`src/rtl/cpu_init_pkg.sv`:
```
// Shared constants, FSM states and helpers for the CPU table-init loader.
// CHECKSUM_EN adds the CHECK state used for trailing-checksum records.
package cpu_init_pkg;

  localparam logic [1:0] REC_BTB = 2'b00;
  localparam logic [1:0] REC_BHT = 2'b01;
  localparam logic [1:0] REC_REG = 2'b10;
  localparam logic [1:0] REC_CMD = 2'b11;

  localparam logic [5:0] CMD_START = 6'h00;
  localparam logic [5:0] CMD_STOP  = 6'h01;

  localparam logic [2:0] LEN_BTB = 3'd5;
  localparam logic [2:0] LEN_BHT = 3'd1;
  localparam logic [2:0] LEN_REG = 3'd4;

  typedef enum logic [2:0] {
    ST_IDLE,
    ST_ADDR,
    ST_DATA,
`ifdef CHECKSUM_EN
    ST_CHECK,
`endif
    ST_COMMIT
  } state_t;

  function automatic logic [2:0] payload_len(input logic [1:0] rec);
    case (rec)
      REC_BTB: return LEN_BTB;
      REC_BHT: return LEN_BHT;
      default: return LEN_REG;
    endcase
  endfunction

endpackage

```
`src/rtl/cpu_init_loader_if.sv`:
```
// Byte-stream input plus CPU init bus. The master modport is the loader side,
// the slave modport is the byte source / CPU side.
interface cpu_init_loader_if #(
  parameter int BTB_W  = 40,
  parameter int BTB_AW = 8,
  parameter int BHT_W  = 2,
  parameter int BHT_AW = 8,
  parameter int REG_W  = 32,
  parameter int REG_AW = 5
);
  logic              s_valid;
  logic [7:0]        s_data;
  logic              s_ready;
  logic [BTB_AW-1:0] btb_addr;
  logic [BTB_W-1:0]  btb_init;
  logic              btb_we;
  logic [BHT_AW-1:0] bht_addr;
  logic [BHT_W-1:0]  bht_init;
  logic              bht_we;
  logic [REG_AW-1:0] reg_addr;
  logic [REG_W-1:0]  reg_init;
  logic              reg_we;
  logic              rst_switch;
  logic              start_switch;
  logic              busy;
  logic              err;

  modport master (
    input  s_valid, s_data,
    output s_ready,
    output btb_addr, btb_init, btb_we,
    output bht_addr, bht_init, bht_we,
    output reg_addr, reg_init, reg_we,
    output rst_switch, start_switch, busy, err
  );

  modport slave (
    output s_valid, s_data,
    input  s_ready,
    input  btb_addr, btb_init, btb_we,
    input  bht_addr, bht_init, bht_we,
    input  reg_addr, reg_init, reg_we,
    input  rst_switch, start_switch, busy, err
  );
endinterface

```
`src/rtl/init_strobe_hold.sv`:
```
// Holds one of N write strobes high for exactly HOLD_CYCLES cycles after start.
module init_strobe_hold #(
  parameter int HOLD_CYCLES = 2,
  parameter int N           = 3
) (
  input  logic         clk,
  input  logic         rst,
  input  logic         start,
  input  logic [N-1:0] sel,
  output logic [N-1:0] we,
  output logic         last
);

  localparam int CW = (HOLD_CYCLES > 1) ? $clog2(HOLD_CYCLES) : 1;

  logic [CW-1:0] cnt;

  always_ff @(posedge clk) begin
    if (rst) begin
      we  <= '0;
      cnt <= '0;
    end else if (start) begin
      we  <= sel;
      cnt <= CW'(HOLD_CYCLES - 1);
    end else if (we != '0) begin
      if (cnt == '0) we <= '0;
      else           cnt <= cnt - 1'b1;
    end
  end

  // High during the final strobe cycle so the FSM leaves COMMIT as it falls.
  assign last = (we != '0) && (cnt == '0);

endmodule

```
`src/rtl/cpu_init_loader.sv`:
```
// Parses a byte stream into BTB/BHT/REG init writes and CPU start/stop commands.
// Defining CHECKSUM_EN makes every table record carry a trailing XOR byte.
module cpu_init_loader
  import cpu_init_pkg::*;
#(
  parameter int BTB_W       = 40,
  parameter int BTB_AW      = 8,
  parameter int BHT_W       = 2,
  parameter int BHT_AW      = 8,
  parameter int REG_W       = 32,
  parameter int REG_AW      = 5,
  parameter int HOLD_CYCLES = 2
) (
  input  logic              clk,
  input  logic              rst,
  cpu_init_loader_if.master bus
);

  localparam int SH_A = (BTB_W > REG_W) ? BTB_W : REG_W;
  localparam int SH_W = (SH_A > BHT_W) ? SH_A : BHT_W;

  state_t          state;
  logic [1:0]      rec_type;
  logic [7:0]      addr_byte;
  logic [SH_W-1:0] shift;
  logic [SH_W-1:0] shift_next;
  logic [SH_W-1:0] commit_data;
  logic [2:0]      count;
  logic            accept;
  logic            rec_end;
  logic            sum_ok;
  logic            commit_go;
  logic            hold_start;
  logic [2:0]      hold_sel;
  logic [2:0]      hold_we;
  logic            hold_last;
`ifdef CHECKSUM_EN
  logic [7:0]      csum;
`endif

  assign bus.s_ready = (state != ST_COMMIT);
  assign accept      = bus.s_valid && bus.s_ready;
  assign shift_next  = {shift[SH_W-9:0], bus.s_data};

  always_comb begin
    commit_data = shift_next;
    sum_ok      = 1'b1;
`ifdef CHECKSUM_EN
    commit_data = shift;
    rec_end     = accept && (state == ST_CHECK);
    sum_ok      = (bus.s_data == csum);
`else
    rec_end     = accept && (state == ST_DATA) && (count == 3'd1);
`endif
    commit_go   = rec_end && sum_ok && !bus.start_switch;
  end

  // Record parser; records ending while the CPU runs, or with a bad checksum, are dropped with err.
  always_ff @(posedge clk) begin
    if (rst) begin
      state            <= ST_IDLE;
      rec_type         <= REC_BTB;
      addr_byte        <= '0;
      shift            <= '0;
      count            <= '0;
      bus.rst_switch   <= 1'b1;
      bus.start_switch <= 1'b0;
      bus.busy         <= 1'b0;
      bus.err          <= 1'b0;
`ifdef CHECKSUM_EN
      csum             <= '0;
`endif
    end else begin
      bus.err <= 1'b0;
      case (state)
        ST_IDLE: begin
          if (accept) begin
            rec_type <= bus.s_data[7:6];
            if (bus.s_data[7:6] == REC_CMD) begin
              if (bus.s_data[5:0] == CMD_START) begin
                bus.rst_switch   <= 1'b0;
                bus.start_switch <= 1'b1;
              end else if (bus.s_data[5:0] == CMD_STOP) begin
                bus.rst_switch   <= 1'b1;
                bus.start_switch <= 1'b0;
              end else begin
                bus.err <= 1'b1;
              end
            end else begin
              state    <= ST_ADDR;
              bus.busy <= 1'b1;
              count    <= payload_len(bus.s_data[7:6]);
              shift    <= '0;
`ifdef CHECKSUM_EN
              csum     <= bus.s_data;
`endif
            end
          end
        end
        ST_ADDR: begin
          if (accept) begin
            addr_byte <= bus.s_data;
            state     <= ST_DATA;
`ifdef CHECKSUM_EN
            csum      <= csum ^ bus.s_data;
`endif
          end
        end
        ST_DATA: begin
          if (accept) begin
            shift <= shift_next;
            count <= count - 3'd1;
`ifdef CHECKSUM_EN
            csum  <= csum ^ bus.s_data;
            if (count == 3'd1) state <= ST_CHECK;
`endif
          end
        end
`ifdef CHECKSUM_EN
        ST_CHECK: ;
`endif
        ST_COMMIT: begin
          if (hold_last) begin
            state    <= ST_IDLE;
            bus.busy <= 1'b0;
          end
        end
        default: state <= ST_IDLE;
      endcase

      if (rec_end) begin
        if (commit_go) begin
          state <= ST_COMMIT;
        end else begin
          state    <= ST_IDLE;
          bus.busy <= 1'b0;
          bus.err  <= 1'b1;
        end
      end
    end
  end

  // Addr/data are loaded one cycle ahead of the strobe and keep their value afterwards.
  always_ff @(posedge clk) begin
    if (rst) begin
      bus.btb_addr <= '0;
      bus.btb_init <= '0;
      bus.bht_addr <= '0;
      bus.bht_init <= '0;
      bus.reg_addr <= '0;
      bus.reg_init <= '0;
      hold_start   <= 1'b0;
      hold_sel     <= '0;
    end else begin
      hold_start <= commit_go;
      if (commit_go) begin
        case (rec_type)
          REC_BTB: begin
            bus.btb_addr <= addr_byte[BTB_AW-1:0];
            bus.btb_init <= commit_data[BTB_W-1:0];
            hold_sel     <= 3'b001;
          end
          REC_BHT: begin
            bus.bht_addr <= addr_byte[BHT_AW-1:0];
            bus.bht_init <= commit_data[BHT_W-1:0];
            hold_sel     <= 3'b010;
          end
          default: begin
            bus.reg_addr <= addr_byte[REG_AW-1:0];
            bus.reg_init <= commit_data[REG_W-1:0];
            hold_sel     <= 3'b100;
          end
        endcase
      end
    end
  end

  init_strobe_hold #(
    .HOLD_CYCLES (HOLD_CYCLES),
    .N           (3)
  ) u_hold (
    .clk   (clk),
    .rst   (rst),
    .start (hold_start),
    .sel   (hold_sel),
    .we    (hold_we),
    .last  (hold_last)
  );

  assign bus.btb_we = hold_we[0];
  assign bus.bht_we = hold_we[1];
  assign bus.reg_we = hold_we[2];

endmodule

```
`src/flat_wrapper.sv`:
```
// flat-port wrapper written by rule: the top's interface ports become plain ports
module cpu_init_loader_flat import cpu_init_pkg::*;
#(
  parameter int BTB_W       = 40,
  parameter int BTB_AW      = 8,
  parameter int BHT_W       = 2,
  parameter int BHT_AW      = 8,
  parameter int REG_W       = 32,
  parameter int REG_AW      = 5,
  parameter int HOLD_CYCLES = 2
)
  (clk, rst, bus_s_valid, bus_s_data, bus_s_ready, bus_btb_addr, bus_btb_init, bus_btb_we, bus_bht_addr, bus_bht_init, bus_bht_we, bus_reg_addr, bus_reg_init, bus_reg_we, bus_rst_switch, bus_start_switch, bus_busy, bus_err);
  cpu_init_loader_if #(.BTB_W(BTB_W), .BTB_AW(BTB_AW), .BHT_W(BHT_W), .BHT_AW(BHT_AW), .REG_W(REG_W), .REG_AW(REG_AW)) bus_i ();
  input  logic clk;
  input  logic rst;
  input wire logic [$bits(bus_i.s_valid)-1:0] bus_s_valid;
  input wire logic [$bits(bus_i.s_data)-1:0] bus_s_data;
  output wire logic [$bits(bus_i.s_ready)-1:0] bus_s_ready;
  output wire logic [$bits(bus_i.btb_addr)-1:0] bus_btb_addr;
  output wire logic [$bits(bus_i.btb_init)-1:0] bus_btb_init;
  output wire logic [$bits(bus_i.btb_we)-1:0] bus_btb_we;
  output wire logic [$bits(bus_i.bht_addr)-1:0] bus_bht_addr;
  output wire logic [$bits(bus_i.bht_init)-1:0] bus_bht_init;
  output wire logic [$bits(bus_i.bht_we)-1:0] bus_bht_we;
  output wire logic [$bits(bus_i.reg_addr)-1:0] bus_reg_addr;
  output wire logic [$bits(bus_i.reg_init)-1:0] bus_reg_init;
  output wire logic [$bits(bus_i.reg_we)-1:0] bus_reg_we;
  output wire logic [$bits(bus_i.rst_switch)-1:0] bus_rst_switch;
  output wire logic [$bits(bus_i.start_switch)-1:0] bus_start_switch;
  output wire logic [$bits(bus_i.busy)-1:0] bus_busy;
  output wire logic [$bits(bus_i.err)-1:0] bus_err;
  assign bus_i.s_valid = bus_s_valid;
  assign bus_i.s_data = bus_s_data;
  assign bus_s_ready = bus_i.s_ready;
  assign bus_btb_addr = bus_i.btb_addr;
  assign bus_btb_init = bus_i.btb_init;
  assign bus_btb_we = bus_i.btb_we;
  assign bus_bht_addr = bus_i.bht_addr;
  assign bus_bht_init = bus_i.bht_init;
  assign bus_bht_we = bus_i.bht_we;
  assign bus_reg_addr = bus_i.reg_addr;
  assign bus_reg_init = bus_i.reg_init;
  assign bus_reg_we = bus_i.reg_we;
  assign bus_rst_switch = bus_i.rst_switch;
  assign bus_start_switch = bus_i.start_switch;
  assign bus_busy = bus_i.busy;
  assign bus_err = bus_i.err;
  cpu_init_loader #(.BTB_W(BTB_W), .BTB_AW(BTB_AW), .BHT_W(BHT_W), .BHT_AW(BHT_AW), .REG_W(REG_W), .REG_AW(REG_AW), .HOLD_CYCLES(HOLD_CYCLES)) u_core (.clk(clk), .rst(rst), .bus(bus_i));
endmodule
```
`config.mk`:
```
export PLATFORM = asap7
export DESIGN_NAME = cpu_init_loader_flat
export DESIGN_NICKNAME = d
export VERILOG_FILES = /design/src/rtl/cpu_init_pkg.sv /design/src/rtl/cpu_init_loader_if.sv /design/src/rtl/init_strobe_hold.sv /design/src/rtl/cpu_init_loader.sv /design/src/flat_wrapper.sv
export SDC_FILE = /design/constraint.sdc
export NUM_CORES = 1
export LEC_CHECK = 0
export ABC_AREA = 0
export BUFFER_PORTS_ARGS = -buffer_cell BUFx3_ASAP7_75t_R
export CORE_MARGIN = 2
export CORE_UTILIZATION = 50
export CORNER = TC
export DETAILED_ROUTE_END_ITERATION = 8
export GPL_ROUTABILITY_DRIVEN = 1
export PLACE_DENSITY = 0.74
export SLEW_MARGIN = 10
export SYNTH_ARGS = -nofsm -noshare
export SYNTH_HDL_FRONTEND = slang
export SYNTH_SLANG_ARGS = --single-unit
```
`constraint.sdc`:
```
# times in ps, capacitances in fF
create_clock -name clk -period 320 [get_ports clk]
set_input_delay 0 -clock clk [delete_from_list [all_inputs] [get_ports clk]]
set_output_delay 0 -clock clk [all_outputs]
set_load 3 [all_outputs]
```
`asap7_excerpts/config.mk`:
```
# Excerpt of asap7/config.mk
# A value set with ?= is a default, which the design's own settings replace.
export DONT_USE_CELLS          = *x1p*_ASAP7* *xp*_ASAP7*
export DONT_USE_CELLS          += SDF* ICG*
export IO_PLACER_H             ?= M4
export IO_PLACER_V             ?= M5
export PLACE_DENSITY ?= 0.60
export MIN_ROUTING_LAYER       ?= M2
export MIN_CLK_ROUTING_LAYER   ?= M4
export MAX_ROUTING_LAYER       ?= M7
```
`asap7_excerpts/tech.lef`:
```
# Excerpt of asap7/lef/asap7_tech_1x_201209.lef
LAYER M2
  TYPE ROUTING ;
  DIRECTION HORIZONTAL ;
  WIDTH 0.018 ;
  PITCH 0.045 0.036 ;
END M2
LAYER M3
  TYPE ROUTING ;
  DIRECTION VERTICAL ;
  PITCH 0.036 ;
  WIDTH 0.018 ;
END M3
LAYER M4
  TYPE ROUTING ;
  DIRECTION HORIZONTAL ;
  PITCH 0.048 ;
  WIDTH 0.024 ;
END M4
LAYER M5
  TYPE ROUTING ;
  DIRECTION VERTICAL ;
  PITCH 0.048 ;
  WIDTH 0.024 ;
END M5
LAYER M6
  TYPE ROUTING ;
  DIRECTION HORIZONTAL ;
  PITCH 0.064 ;
  WIDTH 0.032 ;
END M6
LAYER M7
  TYPE ROUTING ;
  DIRECTION VERTICAL ;
  PITCH 0.064 ;
  WIDTH 0.032 ;
  TYPE ROUTING ;
  DIRECTION VERTICAL ;
END M7
# Excerpt of asap7/lef/asap7sc7p5t_28_R_1x_220121a.lef
SITE asap7sc7p5t
  CLASS CORE ;
  SIZE 0.054 BY 0.270 ;
END asap7sc7p5t
```
`asap7_excerpts/setRC.tcl`:
```
# Excerpt of asap7/setRC.tcl
# kohm/um and fF/um, for estimates until the routed wires are extracted.
set_layer_rc -layer M2 -resistance 4.62311E-02 -capacitance 1.84542E-01
set_layer_rc -layer M3 -resistance 3.63251E-02 -capacitance 1.53955E-01
set_layer_rc -layer M4 -resistance 2.03083E-02 -capacitance 1.89434E-01
set_layer_rc -layer M5 -resistance 1.93005E-02 -capacitance 1.71593E-01
set_layer_rc -layer M6 -resistance 1.18619E-02 -capacitance 1.76146E-01
set_layer_rc -layer M7 -resistance 1.25311E-02 -capacitance 1.47030E-01
set_wire_rc -signal -resistance 3.23151E-02 -capacitance 1.73323E-01
set_wire_rc -clock -resistance 5.13971E-02 -capacitance 1.44549E-01
```
`asap7_excerpts/cells.lib`:
```
/* An excerpt, not the whole library; the values are those that the flow read. Cells: for some kinds
   of gate, the type with the most instances after synthesis (run 1). It also covers part of the
   worst setup path after synthesis (run 1). Delay tables are given for some arcs of that path, cut
   to the rows and columns near its slews and loads. Further tables are examples, with their first
   few index points only. Units and nominal conditions, the same in each file, are given once. Other
   cells, attributes and tables are omitted. */
/* asap7/lib/NLDM/asap7sc7p5t_INVBUF_RVT_TT_nldm_220122.lib.gz */
library (asap7sc7p5t_INVBUF_RVT_TT_nldm_211120) {
  delay_model : table_lookup;
  capacitive_load_unit (1,ff);
  leakage_power_unit : "1pW";
  time_unit : "1ps";
  voltage_unit : "1V";
  input_threshold_pct_fall : 50;
  input_threshold_pct_rise : 50;
  nom_temperature : 25;
  nom_voltage : 0.7;
  output_threshold_pct_fall : 50;
  output_threshold_pct_rise : 50;
  slew_lower_threshold_pct_fall : 10;
  slew_lower_threshold_pct_rise : 10;
  slew_upper_threshold_pct_fall : 90;
  slew_upper_threshold_pct_rise : 90;
  operating_conditions (PVT_0P7V_25C) {
    process : 1;
    temperature : 25;
    voltage : 0.7;
  }
  lu_table_template (delay_template_7x7_x1) {
    variable_1 : input_net_transition;
    variable_2 : total_output_net_capacitance;
  }
  power_lut_template (power_template_7x7_x1) {
    variable_1 : input_transition_time;
    variable_2 : total_output_net_capacitance;
  }
  cell (BUFx2_ASAP7_75t_R) {
    area : 0.0729;
    leakage_power () {
      value : 136.426;
    }
    pin (Y) {
      direction : output;
      function : "A";
      max_capacitance : 92.16;
    }
    pin (A) {
      direction : input;
      capacitance : 0.534279;
    }
  }
  cell (BUFx3_ASAP7_75t_R) {
    area : 0.08748;
    pin (Y) {
      direction : output;
      function : "A";
      max_capacitance : 92.16;
      timing () {
        related_pin : "A";
        timing_sense : positive_unate;
        timing_type : combinational;
        cell_rise (delay_template_7x7_x1) {
          index_1 ("20, 40");
          index_2 ("5.76, 11.52, 23.04");
          values ( \
            "26.961, 34.7612, 50.1283", \
            "32.3295, 40.228, 55.5787" \
          );
        }
      }
    }
    pin (A) {
      direction : input;
      capacitance : 0.62959;
    }
  }
  cell (INVx1_ASAP7_75t_R) {
    area : 0.04374;
    leakage_power () {
      value : 51.1588;
    }
    pin (Y) {
      direction : output;
      function : "!A";
      max_capacitance : 46.08;
      internal_power () {
        related_pin : "A";
        rise_power (power_template_7x7_x1) {
          index_1 ("5, 10, 20");
          index_2 ("0.72, 1.44");
          values ( \
            "0.121576, 0.124757", \
            "0.116237, 0.119238", \
            "0.114365, 0.116262" \
          );
        }
      }
    }
    pin (A) {
      direction : input;
      capacitance : 0.619928;
    }
  }
}
/* asap7/lib/NLDM/asap7sc7p5t_OA_RVT_TT_nldm_211120.lib.gz */
library (asap7sc7p5t_OA_RVT_TT_nldm_211120) {
  lu_table_template (delay_template_7x7_x1) {
    variable_1 : input_net_transition;
    variable_2 : total_output_net_capacitance;
  }
  cell (OA211x2_ASAP7_75t_R) {
    area : 0.11664;
    pin (Y) {
      direction : output;
      function : "(A1 * B * C) + (A2 * B * C)";
      max_capacitance : 92.16;
      timing () {
        related_pin : "A2";
        timing_sense : positive_unate;
        timing_type : combinational;
        cell_rise (delay_template_7x7_x1) {
          index_1 ("10, 20, 40, 80");
          index_2 ("1.44, 2.88, 5.76");
          values ( \
            "26.9436, 31.0814, 37.9788", \
            "29.9906, 34.1595, 41.0495", \
            "35.6082, 39.7212, 46.6285", \
            "43.3734, 47.622, 54.6366" \
          );
        }
      }
    }
    pin (A1) {
      direction : input;
      capacitance : 0.488092;
    }
    pin (A2) {
      direction : input;
      capacitance : 0.516908;
    }
    pin (B) {
      direction : input;
      capacitance : 0.393812;
    }
    pin (C) {
      direction : input;
      capacitance : 0.404454;
    }
  }
}
/* asap7/lib/NLDM/asap7sc7p5t_SEQ_RVT_TT_nldm_220123.lib */
library (asap7sc7p5t_SEQ_RVT_TT_nldm_220123) {
  lu_table_template (delay_template_7x7) {
    variable_1 : input_net_transition;
    variable_2 : total_output_net_capacitance;
  }
  power_lut_template (passive_power_template_7x1) {
    variable_1 : input_transition_time;
  }
  cell (DFFHQNx1_ASAP7_75t_R) {
    area : 0.2916;
    leakage_power () {
      value : 229.737;
    }
    pin (QN) {
      direction : output;
      function : "IQN";
      max_capacitance : 46.08;
      timing () {
        related_pin : "CLK";
        timing_sense : non_unate;
        timing_type : rising_edge;
        cell_rise (delay_template_7x7) {
          index_1 ("5, 10, 20");
          index_2 ("1.44, 2.88, 5.76");
          values ( \
            "51.7585, 59.6949, 73.0025", \
            "53.4897, 61.4278, 74.7336", \
            "56.7494, 64.6866, 77.9935" \
          );
        }
      }
    }
    pin (CLK) {
      direction : input;
      capacitance : 0.474736;
      internal_power () {
        when : "(!D * !QN)";
        fall_power (passive_power_template_7x1) {
          index_1 ("5, 10");
          values ( \
            "0.573837, 0.570405" \
          );
        }
      }
    }
    pin (D) {
      direction : input;
      capacitance : 0.558822;
    }
    ff (IQN,IQNN) {
      clocked_on : "CLK";
      next_state : "!D";
    }
  }
}
/* asap7/lib/NLDM/asap7sc7p5t_SIMPLE_RVT_TT_nldm_211120.lib.gz */
library (asap7sc7p5t_SIMPLE_RVT_TT_nldm_211120) {
  lu_table_template (delay_template_7x7_x1) {
    variable_1 : input_net_transition;
    variable_2 : total_output_net_capacitance;
  }
  cell (AND2x2_ASAP7_75t_R) {
    area : 0.08748;
    pin (Y) {
      direction : output;
      function : "(A * B)";
      max_capacitance : 92.16;
      timing () {
        related_pin : "B";
        timing_sense : positive_unate;
        timing_type : combinational;
        cell_rise (delay_template_7x7_x1) {
          index_1 ("20, 40");
          index_2 ("2.88, 5.76, 11.52");
          values ( \
            "27.6689, 33.958, 45.7099", \
            "32.8519, 39.2134, 50.9233" \
          );
        }
      }
    }
    pin (A) {
      direction : input;
      capacitance : 0.483326;
    }
    pin (B) {
      direction : input;
      capacitance : 0.526322;
    }
  }
  cell (AND5x2_ASAP7_75t_R) {
    area : 0.2916;
    pin (Y) {
      direction : output;
      function : "(A * B * C * D * E)";
      max_capacitance : 368.64;
      timing () {
        related_pin : "D";
        timing_sense : positive_unate;
        timing_type : combinational;
        cell_rise (delay_template_7x7_x1) {
          index_1 ("20, 40, 80");
          index_2 ("5.76, 11.52");
          values ( \
            "52.8136, 65.9323", \
            "56.3704, 69.4962", \
            "61.7423, 75.1035" \
          );
        }
      }
    }
    pin (A) {
      direction : input;
      capacitance : 0.997415;
    }
    pin (B) {
      direction : input;
      capacitance : 0.948971;
    }
    pin (C) {
      direction : input;
      capacitance : 0.977818;
    }
    pin (D) {
      direction : input;
      capacitance : 0.947618;
    }
    pin (E) {
      direction : input;
      capacitance : 0.934934;
    }
  }
}
```
# Yosys cells after proc, flatten, opt, wreduce, memory -nomap -nowiden
# Index checks and enable logic that the tools add are counted.
# Widths: inputs -> output; s select.
dict set report classes {
  n_eq_ne 18
  n_reduce_logical 24
  muxes 40
  add_sub_neg 2
  bitwise_logic 2
}
# cell n
set op_table {}
lappend op_table {{$mux 32} 3}
lappend op_table {{$pmux 32 s2} 1}
lappend op_table {{$mux 3} 11}
lappend op_table {{$mux 1} 19}
lappend op_table {{$pmux 3 s2} 3}
lappend op_table {{$pmux 3 s4} 1}
lappend op_table {{$reduce_and 2->1} 6}
lappend op_table {{$ne 3x1->1 const B} 3}
lappend op_table {{$ne 2x1->1 const B} 4}
lappend op_table {{$reduce_and 4->1} 2}
lappend op_table {{$eq 3x1->1 const B} 2}
lappend op_table {{$eq 3x2->1 const B} 2}
lappend op_table {{$eq 6x1->1 const B} 1}
lappend op_table {{$logic_not 6->1} 1}
lappend op_table {{$ne 3x2->1 const B} 2}
lappend op_table {{$reduce_bool 2->1} 3}
lappend op_table {{$logic_and 1x1->1} 5}
lappend op_table {{$reduce_and 5->1} 1}
lappend op_table {{$eq 2x1->1 const B} 2}
lappend op_table {{$logic_not 2->1} 2}
lappend op_table {{$logic_not 3->1} 1}
lappend op_table {{$reduce_bool 3->1} 1}
lappend op_table {{$sub 3x1->3 const B} 1}
lappend op_table {{$eq 2x2->1 const B} 1}
lappend op_table {{other kinds (7)} 8}
dict set report totals {
  wordCells 105
  output_inout_bits 103
  ff_bits 155
  inputBits 11
}

# Longest topological paths before layout
# Gate-level depths: netlist (run 1).
dict set report logic_depth {
  depth_word 8
  ltp_mapped 8
  mapped_depth_nobuf 4
}

# Modules after synthesis
# A second synthesis (run 1) with hierarchy kept.
dict set report unflattened {
  cells_unflattened 715
  area_unflattened_um2 93.006
}
# module seq_area_each_um2 n_inst area_per_inst_um2 cells_each
set by_module_without_submodules {}
lappend by_module_without_submodules {cpu_init_loader 43.740 1 90.119 691}
lappend by_module_without_submodules {init_strobe_hold 1.166 1 2.887 24}

# Least setup slack after synthesis (run 1)
# Ideal clock, no wire load.
dict set report synth_timing {
  kind {register to register}
  startpoint {register u_core.state[0]}
  endpoint {register, netlist name u_core.bus.reg_addr[1]}
  setup_ps 20.2
  synth_period_minus_slack_ps 277.7
  n_path_buf 2
  stages_incl_launch_ff 7
  setup_slack_ps 42.3
  t_arrival_ps 257.5
  cell_sequence {DFFHQNx1 BUFx3 AND2x2 AND5x2 AND2x2 BUFx2 OA211x2}
}
dict set report synth_via {
  elab_chain_len 6
  word_cells_on_any_way 7
  classes_between {eq/ne (2); reduce/logical (5)}
}
# element line_no
set synth_lines {}
lappend synth_lines {{from (decl)} cpu_init_loader.sv:22} ;# state_t state;
lappend synth_lines {{from (signal assigned)} cpu_init_loader.sv:61} ;# state <= ST_IDLE;
lappend synth_lines {{from (signal assigned)} cpu_init_loader.sv:90} ;# state <= ST_ADDR;
lappend synth_lines {{from (signal assigned)} cpu_init_loader.sv:103} ;# state <= ST_DATA;
lappend synth_lines {{$ne 3x2->1} cpu_init_loader.sv:41} ;# assign bus.s_ready = (state != ST_COMMIT);
lappend synth_lines {{$logic_and 1x1->1} cpu_init_loader.sv:42} ;# assign accept = bus.s_valid && bus.s_ready;
lappend synth_lines {{$logic_and 1x1->1 * (2 in series)} cpu_init_loader.sv:53} ;# rec_end = accept && (state == ST_DATA) && (count == 3'd1);
lappend synth_lines {{$logic_and 1x1->1 *} cpu_init_loader.sv:55} ;# commit_go = rec_end && sum_ok && !bus.start_switch;
lappend synth_lines {{$reduce_and 2->1 (no source line) *} n/a}
# Mark *: on every way between the ends. The rest lies on a longest branch, timed or not.
# A chain may end at the register's enable or synchronous reset.

# Worst setup path after layout (run 1)
dict set report layout_timing {
  startpoint {register u_core.state[1]}
  endpoint {register, netlist name u_core.bus.reg_init[18]}
}
dict set report layout_via {
  elab_chain_len 6
  word_cells_on_any_way 7
  classes_between {eq/ne (2); reduce/logical (5)}
}
# element line_no
set layout_lines {}
lappend layout_lines {{$ne 3x2->1} cpu_init_loader.sv:41}
lappend layout_lines {{$logic_and 1x1->1} cpu_init_loader.sv:42}
lappend layout_lines {{$logic_and 1x1->1 * (2 in series)} cpu_init_loader.sv:53}
lappend layout_lines {{$logic_and 1x1->1 *} cpu_init_loader.sv:55}
lappend layout_lines {{$reduce_and 2->1 (no source line) *} n/a}
# Marks and branches as above.

# The excerpt's cells in the synthesized netlist (run 1)
# cell_type n total_area_um2
set synth_cell_usage {}
lappend synth_cell_usage {DFFHQNx1 154 44.906}
lappend synth_cell_usage {INVx1 150 6.561}
lappend synth_cell_usage {BUFx2 60 4.374}
lappend synth_cell_usage {OA211x2 58 6.765}
lappend synth_cell_usage {AND2x2 38 3.324}
lappend synth_cell_usage {BUFx3 4 0.350}
lappend synth_cell_usage {AND5x2 1 0.292}
lappend synth_cell_usage {{types not in the excerpt (21)} 252 30.224}
lappend synth_cell_usage {total 717 96.797}

# Worst setup path after synthesis (run 1), arc by arc
# Ideal clock, no wire load.
dict set report synth_launch {
  kind {register to register}
  launch_clk_at_ps 0.0
}
# cell_type arc edges input_slew_ps load_cap_fF arc_delay_ps t_out_ps
set synth_path_arcs {}
lappend synth_path_arcs {DFFHQNx1 {CLK to QN} {rise to rise} 0.0 1.62 51.0 51.0}
lappend synth_path_arcs {BUFx3 {A to Y} {rise to rise} 26.3 7.93 31.6 82.6}
lappend synth_path_arcs {AND2x2 {A to Y} {rise to rise} 27.5 3.62 29.8 112.5}
lappend synth_path_arcs {AND5x2 {D to Y} {rise to rise} 21.2 3.77 48.5 161.0}
lappend synth_path_arcs {AND2x2 {B to Y} {rise to rise} 27.3 5.22 34.7 195.7}
lappend synth_path_arcs {BUFx2 {A to Y} {rise to rise} 28.0 5.17 32.5 228.2}
lappend synth_path_arcs {OA211x2 {A2 to Y} {rise to rise} 26.7 0.56 29.3 257.5}
dict set report synth_capture {
  t_arrival_ps 257.5
  required_time_ps 299.8
  setup_slack_ps 42.3
}

==> impl_summary.log, run 1 <==
INFO  metric hold_path_depth = 5
INFO  metric postSynthRegisterBits = 154
INFO  metric ys_top_cells_by_area = DFFHQNx1_ASAP7_75t_R, AOI211x1_ASAP7_75t_R, OA211x2_ASAP7_75t_R, INVx1_ASAP7_75t_R, AND4x1_ASAP7_75t_R
INFO  metric cts_repair_resize_count = 0
INFO  metric crit_type = reg -> reg
INFO  metric routabilityCongestion = between 0.5 and 0.6
INFO  metric outcome = finished, final reports clean
INFO  metric n_antenna_cell = 0
INFO  metric die_width = 17.9 um
INFO  metric cellLeakagePower = 0.116 uW
INFO  metric skew = around 5.1 ps
INFO  metric tritoncts = done
INFO  metric share_of_final_layout_standard_cells_stronger_than_drive_strength_1 = 36.9%
INFO  metric max_cap_viol_count = 0
INFO  metric finalSetupViolCount = 0
INFO  metric fp.dieArea = between 300 and 400 um^2
INFO  metric worst_case_setup_margin_in_the_final_layout = approximately 17 ps
INFO  metric grt_first_pass_wirelength = around 3300 um
INFO  metric drcViolationCount = 0
INFO  metric m3_usage = between 10% and 20%
INFO  metric drt-pass1-iter-count = 4
INFO  metric clockRootBuffer = BUFx4_ASAP7_75t_R
INFO  metric fin_hold_ws = roughly 10 ps
INFO  metric power-per-cell-area = ~11000 nW/um^2
INFO  metric design.final.nets = 846
INFO  metric synth_largest_area_cell = DFFHQNx1_ASAP7_75t_R
INFO  metric routed_wl = 2130 um
INFO  metric dr_wl_m4 = roughly 220 um
INFO  metric totalNegativeSetupSlack = 0 ps
INFO  metric wirelength_m2 = approximately 800 um
INFO  metric global_route.peak_usage_layer = M2
INFO  metric synth_largest_type_area_fraction = between 40% and 50%
INFO  metric worst-slew-pin-transition = approximately 240 ps
INFO  metric rr_endpoint = u_core.bus.reg_init[18]$_SDFFE_PP0P_
INFO  metric layout.filler_cells = just over 900
INFO  metric finalCritPeriodShare = between 90% and 100%
INFO  metric synth.cell_area = 96.8 um^2
INFO  metric track_usage = ~8%
INFO  metric synthesis.yosys.warnings = 1
INFO  metric critical-path-top-delay-family = simple AND/OR/NAND/NOR gates
INFO  metric worstSkewPairLatency = about 84 ps
INFO  metric synth_nets = between 700 and 800
INFO  metric hold_viol = 0
INFO  metric gr-total-overflow = 0
INFO  metric worst_ir_drop_vdd = 4.51 mV
INFO  metric grt_m2_use = between 10% and 20%
INFO  metric final_cell_mix = DFFHQNx1_ASAP7_75t_R, INVx1_ASAP7_75t_R, BUFx3_ASAP7_75t_R
INFO  metric area.growth.synth_to_final = 18.9%
INFO  metric viasPerCell = 7.13
INFO  metric required = between 300 and 400 ps
INFO  metric worst_r2r_path_depth = 4
INFO  metric io_pins = 114
INFO  metric drt-wirelength-per-cell = approximately 2.2 um
INFO  metric timing.final.crit_period = between 300 and 400 ps
INFO  metric crit_end = u_core.bus.reg_init[18]$_SDFFE_PP0P_
INFO  metric cts_inserted_buffers = 17
INFO  metric clk_pin_slew_worst_paths = roughly 16 ps
INFO  metric number_of_vias_after_detailed_routing = approximately 6800
INFO  metric setup.reg_to_reg.worst_slack = 17 ps
INFO  metric cts-htree-levels = 4
INFO  metric floorplan.initialDensity = between 50% and 60%
INFO  metric std_cell_rows = 50
INFO  metric grt_setup_unrepaired = no
INFO  metric floorplan.die.height = about 18 um
INFO  metric critPathMaxStageDelay = 70 ps
INFO  metric synth_cell_type_count = 28
INFO  metric cp.arrival = between 300 and 400 ps
INFO  metric critical_path_peak_fanout = 37
INFO  metric maximum_number_of_pins_on_one_net_before_global_route_repair = 80
INFO  metric fmax = 3300 MHz
INFO  metric maxSlewViolCount = 0
INFO  metric grtUsagem4 = roughly 3.3%
INFO  metric synthesis.instances = around 720
INFO  metric critical_path_depth = 4
INFO  metric clock_sink_count = roughly 150
INFO  metric setup.worst_path.end_class = flop
INFO  metric startpoint_class = flop
INFO  metric maxSlewHeadroom = between 20% and 30%
INFO  metric cpMaxStageDelayCell = AND2x2_ASAP7_75t_R
INFO  metric dp_slack = 19.3 ps
INFO  metric hp-class = in -> reg
INFO  metric crit_chain = INVx1 -> AND5x2 -> AND2x2 -> OA211x2
INFO  metric drt_iter0_drc = around 140
INFO  metric route.antenna.remaining_nets = 0
INFO  metric postSynthAreaPerCell = 0.135 um^2
INFO  metric core_area = ~190 um^2
INFO  metric worst-path-buf-inv = 1
INFO  metric reg2reg_from = u_core.state[1]$_SDFFE_PP0P_
INFO  metric buffer_levels_on_the_longest_clock_path = 2
INFO  metric first_global_vias = roughly 6300
INFO  metric layout_commonest_cell = DFFHQNx1_ASAP7_75t_R
INFO  metric dr_wl_m3 = around 1000 um
INFO  metric crit_start = u_core.state[1]$_SDFFE_PP0P_
INFO  metric io_buffers = 113
INFO  metric dp_hpwl = roughly 1400 um
INFO  metric seq_area_frac_synth = 46.4%
## report_power, final
| part | leakage, uW | switching [uW] | internal (uW) |
|---|---|---|---|
| logic | 0.0727 | 77.8 | 42.5 |
| clock network | 0.00908 | 233 | 367 |
| registers | 0.0339 | 12.8 | 589 |
## flip-flops by register name, indices dropped and copies added, names as in the netlist
register                 count
u_core.u_hold.cnt            1
u_core.bus.start_switch      1
u_core.bus.btb_addr          8
u_core.rec_type              2
u_core.u_hold.we             3
u_core.bus.bht_init          2
u_core.count                 3
u_core.bus.reg_init         32
u_core.bus.bht_addr          8
u_core.addr_byte             8
u_core.hold_start            1
u_core.bus.btb_init         40
u_core.bus.busy              1
u_core.bus.reg_addr          5
u_core.shift                32
u_core.state                 2
u_core.hold_sel              3
u_core.bus.err               1
u_core.bus.rst_switch        1
## timing repair
item / in CTS / in global routing
setup buffers: 0 / 0
endpoints found under the hold margin: 50 / 0
hold buffers: 39 / 0
## per-layer routing
layer / part of all wire (%) / vias to the layer above
M1: - / 2664
M2: 38 / 3600
M5: 2.7 / 0
M3: 49 / 421
M4: 10 / 78
M6: 0 / 0
M7: 0 / -
## cell usage after synthesis, drive strengths merged
library cell / instances
OR4: 2
DFFHQN: 154
NOR2: 7
OA21: 11
AOI211: 51
OAI22: 32
OA22: 1
AOI221: 2
AO32: 1
AND5: 1
AOI21: 4
OAI21: 4
OR3: 52
AND3: 6
INV: 151
AO21: 2
BUF: 66
OA211: 58
NAND3: 2
AND2: 38
AND4: 48
NAND2: 19
OR2: 3
OR5: 2
## worst min path at each step
stage / from / endpoint / slack (ps)
5_1_grt: bus_s_valid / u_core.bus.busy$_SDFF_PP0_ / 6
3_3_place_gp: bus_s_data[6] / u_core.rec_type[0]$_SDFFE_PP0P_ / 38
4_1_cts: bus_s_valid / u_core.bus.busy$_SDFF_PP0_ / 6
6_report: bus_s_valid / u_core.bus.busy$_SDFF_PP0_ / 10
3_5_place_dp: bus_s_data[6] / u_core.rec_type[0]$_SDFFE_PP0P_ / 38
2_1_floorplan: bus_s_data[0] / u_core.addr_byte[0]$_SDFFE_PP0P_ / 19
## logic make-up (layout without fill, tap and decap cells)
| logic type | count (synthesis) | count (layout) | synth area share [%] |
|---|---|---|---|
| DFF | 154 | 154 | 46.4 |
| buffers and inverters | 217 | 348 | 12.1 |
| and+or+nand+nor | 180 | 180 | 17.4 |
| AOI/OAI and AO/OA | 166 | 166 | 24.0 |
## stage by stage
stage | instances | instance area, um^2 | util [%] | total power (uW)
after floorplan | 717 | 96.8 | - | 716
after global placement | 877 | 106 | 56.8 | 729
after detailed placement | 877 | 106 | 56.8 | 731
after CTS | 948 | 115 | 61.7 | 1330
after global routing | 948 | 115 | 61.7 | 1350
final | 948 | 115 | 61.7 | 1320
## worst register-to-register path: stages (launching register included)
cell and delay [ps]:
DFFHQNx1_ASAP7_75t_R 66, INVx1_ASAP7_75t_R 47, AND5x2_ASAP7_75t_R 51, AND2x2_ASAP7_75t_R 70
OA211x2_ASAP7_75t_R 55
## layout make-up
cell class	count	area, um^2	share of cell area, %
flip-flops and latches	154	44.9	39.0
multi-input cells	346	40.1	34.9
repair buffers	165	14.2	12.3
inverters	151	6.63	5.76
clock buffers	24	5.37	4.66
well taps	100	2.92	2.53
clock inverters	8	0.962	0.836
No activity file was read; power rests on OpenSTA's default activity.
==> run 2, diff against run 1 <==
- BUFFER_PORTS_ARGS: -buffer_cell BUFx3_ASAP7_75t_R -> not set
- CORE_UTILIZATION: 50 -> 45
- DONT_BUFFER_PORTS: not set -> 1
- PLACE_DENSITY: 0.74 -> 0.63
==> run 2 against run 1 <==
Compared with the run above:
- count of clock-buffer cells in the layout grew 4
- via count fell by 3.7%
- flip-flop and latch count did not move
- non-clock buffer count is 83 lower
- critical path type unchanged
- critical path depth is 1 higher
- critical endpoint is now u_core.bus.bht_addr[3]$_SDFFE_PP0P_
- wire length rose by 3.0%
==> impl_summary.log, run 2 (synthesized netlist as in run 1, its figures left out) <==
INFO  metric outcome = finished, final reports clean
INFO  metric share_of_final_layout_standard_cells_stronger_than_drive_strength_1 = between 30% and 40%
INFO  metric max_cap_viol_count = 0
INFO  metric tritoncts = done
INFO  metric clk_pin_slew_worst_paths = 17 ps
INFO  metric routed_wl = between 2000 and 2500 um
INFO  metric setup.worst_path.end_class = flop
INFO  metric drcViolationCount = 0
INFO  metric setup.reg_to_reg.worst_slack = 21 ps
INFO  metric finalSetupViolCount = 0
INFO  metric dpl-instance-area = slightly below 100 um^2
INFO  metric register_area = between 40 and 50 um^2
INFO  metric io_pins = approximately 110
INFO  metric floorplan.die.height = ~19 um
INFO  metric floorplan.initialDensity = 46.4%
INFO  metric track_usage = ~7.6%
INFO  metric fmax = about 3300 MHz
INFO  metric crit_chain = INVx2 -> OR5x1 -> BUFx6f -> NOR2x1 -> OA211x2
INFO  metric crit_type = reg -> reg
INFO  metric maxSlewHeadroom = between 50% and 60%
INFO  metric wirelength_m2 = 850 um
INFO  metric post_layout_nonfiller_instances = between 800 and 900
INFO  metric drt-pass1-iter-count = 5
INFO  metric area.growth.synth_to_final = 11.8%
INFO  metric regMostFlops = u_core.bus.btb_init
INFO  metric timing.final.crit_period = approximately 300 ps
INFO  metric critical-path-top-delay-family = simple AND/OR/NAND/NOR gates
INFO  metric grt_setup_unrepaired = no
INFO  metric dp_hpwl = 1510 um
INFO  metric n_antenna_cell = 0
INFO  metric design_area = about 110 um^2
INFO  metric clockRootBuffer = BUFx4_ASAP7_75t_R
INFO  metric first_global_vias = ~6000
INFO  metric power-per-cell-area = between 10000 and 15000 nW/um^2
INFO  metric io_buffers = 0
INFO  metric fp.dieArea = ~350 um^2
INFO  metric required = just under 400 ps
INFO  metric hp-class = in -> reg
INFO  metric hold_viol = 0
INFO  metric dp_slack = around 22 ps
INFO  metric layout.filler_cells = between 1000 and 1500
INFO  metric skew = a little under 5 ps
INFO  metric finalCritPeriodShare = a little over 90%
INFO  metric dr_wl_m3 = roughly 1000 um
INFO  metric gr-total-overflow = 0
INFO  metric cp.arrival = between 300 and 400 ps
INFO  metric worst_ir_drop_vdd = 3.39 mV
INFO  metric layout_commonest_cell = DFFHQNx1_ASAP7_75t_R
INFO  metric critPathMaxStageDelay = 70 ps
INFO  metric critical_path_peak_fanout = between 40 and 50
INFO  metric largest_registers = u_core.bus.btb_init (40), u_core.bus.reg_init (32), u_core.shift (32)
INFO  metric maxSlewViolCount = 0
INFO  metric multiInputGateArea = about 40 um^2
INFO  metric core_area = ~210 um^2
INFO  metric viasPerCell = 7.48
INFO  metric drt-wirelength-per-cell = approximately 2.5 um
INFO  metric worstSkewPairLatency = between 80 and 90 ps
INFO  metric clock_sink_count = 154
INFO  metric worst-slew-pin-transition = between 100 and 150 ps
INFO  metric totalNegativeSetupSlack = 0 ps
INFO  metric cts_setup_buffers = 0
INFO  metric std_cell_rows = between 50 and 60
INFO  metric routabilityCongestion = between 0.5 and 0.6
INFO  metric route.antenna.remaining_nets = 0
INFO  metric place_inst = a little under 800
INFO  metric worst_case_setup_margin_in_the_final_layout = between 20 and 25 ps
INFO  metric die_width = about 19 um
INFO  metric final_cell_mix = DFFHQNx1_ASAP7_75t_R, INVx1_ASAP7_75t_R, BUFx2_ASAP7_75t_R
INFO  metric design.final.nets = 763
INFO  metric cts_hold_buffers = 61
INFO  metric cts_inserted_buffers = 17
INFO  metric dr_wl_m4 = between 200 and 250 um
INFO  metric worst-path-buf-inv = 2
INFO  metric number_of_flip_flops_in_the_largest_register = 40
INFO  metric number_of_vias_after_detailed_routing = between 6000 and 7000
INFO  metric cpMaxStageDelayCell = DFFHQNx1_ASAP7_75t_R
INFO  metric maximum_number_of_pins_on_one_net_before_global_route_repair = 75
INFO  metric cellLeakagePower = 0.0988 uW
INFO  metric startpoint_class = flop
INFO  metric grt_first_pass_wirelength = roughly 3300 um
INFO  metric buffer_levels_on_the_longest_clock_path = 2
INFO  metric drt_iter0_drc = about 150
INFO  metric cts-htree-levels = 4
-- run 2: final timing paths --
| check | startpoint | endpoint | depth (start not counted) |
|---|---|---|---|
| worst max-delay path | u_core.bus.start_switch$_SDFFE_PP0P_ | u_core.bus.bht_addr[3]$_SDFFE_PP0P_ | 5 |
| worst min-delay path | rst | u_core.shift[27]$_SDFFE_PP0P_ | 5 |
| worst max register to register | u_core.bus.start_switch$_SDFFE_PP0P_ | u_core.bus.bht_addr[3]$_SDFFE_PP0P_ | 5 |
| worst min register to register | u_core.bus.btb_init[19]$_SDFFE_PP0P_ | u_core.bus.btb_init[19]$_SDFFE_PP0P_ | 1 |
-- run 2: power by group --
group          switching [uW]  internal (uW)  total, uW
sequential               12.3            589        602
clock                     225            410        636
combinational            78.8           42.4        121
total                     316           1040       1360
-- run 2: per-stage QoR --
stage	util (%)	hold slack, ps	total power (uW)
after global routing	51.9	1.41	1380
after detailed placement	46.5	5.15	719
after CTS	51.8	1.29	1360
after global placement	46.5	3.89	717
final	51.9	3.82	1360
after floorplan	-	19.4	716
-- run 2: layer usage --
metal	share of wire (%)	global-route usage [%]	up-vias
M1	-	-	2498
M2	39	17.0	3549
M5	3.9	2.43	0
M7	0	0	-
M6	0	0	0
M3	47	14.4	381
M4	11	3.48	87
-- run 2: cell type report --
cell class	count	share of cell area, %
tap	106	2.86
sequential	154	41.5
multi-input combinational	346	37.1
clock inverter	4	0.323
inverter	151	6.13
clock buffer	28	5.70
timing repair buffer	82	6.36
-- run 2: worst reg2reg max path: stages (launching register included) --
cell and delay, ps:
DFFHQNx1_ASAP7_75t_R 70, INVx2_ASAP7_75t_R 22, OR5x1_ASAP7_75t_R 57, BUFx6f_ASAP7_75t_R 33, NOR2x1_ASAP7_75t_R 61, OA211x2_ASAP7_75t_R 43
==> run 3, diff against run 2 <==
- CORE_MARGIN: 2 -> 1
==> run 3 against run 2 <==
Compared with the run above:
- cell area shrank 0.30%
- register-to-register slack got worse by 5 ps
- count of clock-buffer cells in the layout is 1 lower
- via count down 0.35%
- critical path type unchanged
- sequential share of layout area grew 0.12 points
- first-iteration DRC count increased by 11%
- flip-flop and latch count is the same
- power is 2.1% lower
- clock power down 4.4%
==> impl_summary.log, run 3 (synthesized netlist as in run 1, its figures left out) <==
INFO  metric outcome = finished, final reports clean
INFO  metric timing.final.crit_period = approximately 300 ps
INFO  metric regMostFlops = u_core.bus.btb_init
INFO  metric worst_r2r_path_depth = 6
INFO  metric drcViolationCount = 0
INFO  metric cts_setup_buffers = 0
INFO  metric finalCoreUtilization = between 50% and 60%
INFO  metric worst_ir_drop_vdd = 4.39 mV
INFO  metric highest-signal-layer = M5
INFO  metric route.antenna.remaining_nets = 0
INFO  metric area.growth.synth_to_final = 11.4%
INFO  metric max_cap_viol_count = 0
INFO  metric rr_endpoint = u_core.addr_byte[1]$_SDFFE_PP0P_
INFO  metric number_of_vias_after_detailed_routing = between 6000 and 7000
INFO  metric dr_wl_m3 = between 1000 and 1500 um
INFO  metric core_area = ~210 um^2
INFO  metric drt_iter0_drc = 168
INFO  metric routed_wl = about 2100 um
INFO  metric buffer_levels_on_the_longest_clock_path = 2
INFO  metric io_buffers = 0
INFO  metric power-per-cell-area = about 12000 nW/um^2
INFO  metric worstSkewPairLatency = between 80 and 90 ps
INFO  metric worst_hold_path.endpoint = u_core.bus.bht_init[0]$_SDFFE_PP0P_
INFO  metric track_usage = under 10%
INFO  metric grt_first_pass_wirelength = roughly 3300 um
INFO  metric largest_registers = u_core.bus.btb_init (40), u_core.bus.reg_init (32), u_core.shift (32)
INFO  metric dp_hpwl = 1380 um
INFO  metric final_cell_mix = DFFHQNx1_ASAP7_75t_R, INVx1_ASAP7_75t_R, BUFx2_ASAP7_75t_R
INFO  metric std_cell_rows = 54
INFO  metric cellLeakagePower = ~0.098 uW
INFO  metric gr-total-overflow = 0
INFO  metric drt-wirelength-per-cell = about 2.4 um
INFO  metric number_of_flip_flops_in_the_largest_register = 40
INFO  metric maxSlewHeadroom = slightly below 50%
INFO  metric share_of_final_layout_standard_cells_stronger_than_drive_strength_1 = between 20 and 30%
INFO  metric maxSlewViolCount = 0
INFO  metric worst_case_setup_margin_in_the_final_layout = 15.3 ps
INFO  metric n_antenna_cell = 0
INFO  metric finalSetupViolCount = 0
INFO  metric die_width = between 15 and 20 um
INFO  metric cts_inserted_buffers = 17
INFO  metric floorplan.die.height = ~17 um
INFO  metric fmax = around 3300 MHz
INFO  metric hold_viol = 0
INFO  metric wirelength_m2 = about 850 um
INFO  metric cp.arrival = roughly 370 ps
INFO  metric required = approximately 390 ps
INFO  metric setup.reg_to_reg.worst_slack = around 15 ps
INFO  metric skew = 5.19 ps
INFO  metric critical_path_peak_fanout = 16
INFO  metric totalNegativeSetupSlack = 0 ps
INFO  metric grt_setup_unrepaired = no
INFO  metric tritoncts = done
INFO  metric io_pins = ~110
INFO  metric viasPerCell = 7.45
INFO  metric routabilityCongestion = between 0.5 and 0.6
INFO  metric maximum_number_of_pins_on_one_net_before_global_route_repair = 61
INFO  metric layout.filler_cells = between 1000 and 1500
INFO  metric fp.dieArea = 278 um^2
INFO  metric layout_commonest_cell = DFFHQNx1_ASAP7_75t_R
INFO  metric clock_sink_count = around 150
INFO  metric cts-htree-levels = 4
INFO  metric dp_slack = roughly 21 ps
INFO  metric startpoint_class = flop
INFO  metric clockRootBuffer = BUFx4_ASAP7_75t_R
INFO  metric design.final.nets = 762
INFO  metric crit_type = reg -> reg
INFO  metric hold_path_depth = 5
INFO  metric worst-slew-pin-transition = 161 ps
INFO  metric clk_pin_slew_worst_paths = about 16 ps
INFO  metric finalCritPeriodShare = between 90% and 100%
INFO  metric first_global_vias = 6116
INFO  metric floorplan.initialDensity = between 40% and 50%
INFO  metric dr_wl_m4 = roughly 180 um
INFO  metric hold_start = bus_s_data[0]
INFO  metric setup.worst_path.end_class = flop
INFO  metric reg2reg_from = u_core.state[1]$_SDFFE_PP0P_
INFO  metric hp-class = in -> reg
INFO  metric drt-pass1-iter-count = 4
-- run 3: worst max path at each step --
stage | endpoint | depth (start not counted) | from | slack [ps]
after detailed placement | u_core.bus.bht_addr[7]$_SDFFE_PP0P_ | 5 | u_core.bus.start_switch$_SDFFE_PP0P_ | 21
final | u_core.addr_byte[1]$_SDFFE_PP0P_ | 6 | u_core.state[1]$_SDFFE_PP0P_ | 15
after floorplan | u_core.bus.reg_addr[1]$_SDFFE_PP0P_ | 6 | u_core.state[0]$_SDFFE_PP0P_ | 42
after global routing | u_core.addr_byte[4]$_SDFFE_PP0P_ | 6 | u_core.state[1]$_SDFFE_PP0P_ | 7
after global placement | u_core.bus.bht_addr[7]$_SDFFE_PP0P_ | 5 | u_core.bus.start_switch$_SDFFE_PP0P_ | 30
after CTS | u_core.addr_byte[1]$_SDFFE_PP0P_ | 6 | u_core.state[1]$_SDFFE_PP0P_ | 19
-- run 3: power breakdown --
group          internal, uW  leakage (uW)  switching [uW]
clock                   382       0.00917             226
combinational          41.7        0.0552            78.5
sequential              589        0.0339            12.7
-- run 3: timing repair --
action / in CTS / in global routing
hold buffers: 65 / 0
setup endpoints to repair: 0 / 0
hold endpoints to repair: 96 / 0
-- run 3: critical path, cell delays in order (launching register included) --
cell,delay [ps]
DFFHQNx1_ASAP7_75t_R,80
INVx1_ASAP7_75t_R,25
BUFx3_ASAP7_75t_R,31
OR3x1_ASAP7_75t_R,76
NAND2x1_ASAP7_75t_R,26
OA211x2_ASAP7_75t_R,30
BUFx2_ASAP7_75t_R,19
-- run 3: area by class of cell --
| class | instances | area (um^2) | area share, % |
|---|---|---|---|
| Clock inverter | 4 | 0.394 | 0.365 |
| Clock buffer | 27 | 5.76 | 5.34 |
| Timing Repair Buffer | 81 | 6.87 | 6.37 |
| Inverter | 151 | 6.63 | 6.15 |
| Sequential cell | 154 | 44.9 | 41.7 |
| Tap cell | 108 | 3.15 | 2.92 |
| Multi-Input combinational cell | 346 | 40.1 | 37.2 |
-- run 3: routing by layer --
layer,up-vias,track usage (%)
M2,3528,21.5
M1,2495,-
M5,0,2.31
M6,0,0
M4,84,3.15
M7,-,0
M3,385,18.0
-- run 3: per-stage QoR --
| step | power [uW] | cell area (um^2) | cells | hold slack (ps) |
|---|---|---|---|---|
| 6_report | 1330 | 108 | 871 | 5.30 |
| 5_1_grt | 1360 | 108 | 871 | 1.78 |
| 4_1_cts | 1330 | 108 | 871 | 3.19 |
| 3_5_place_dp | 718 | 96.8 | 775 | 2.16 |
| 3_3_place_gp | 716 | 96.8 | 775 | 2.19 |
| 2_1_floorplan | 716 | 96.8 | 717 | 19.4 |
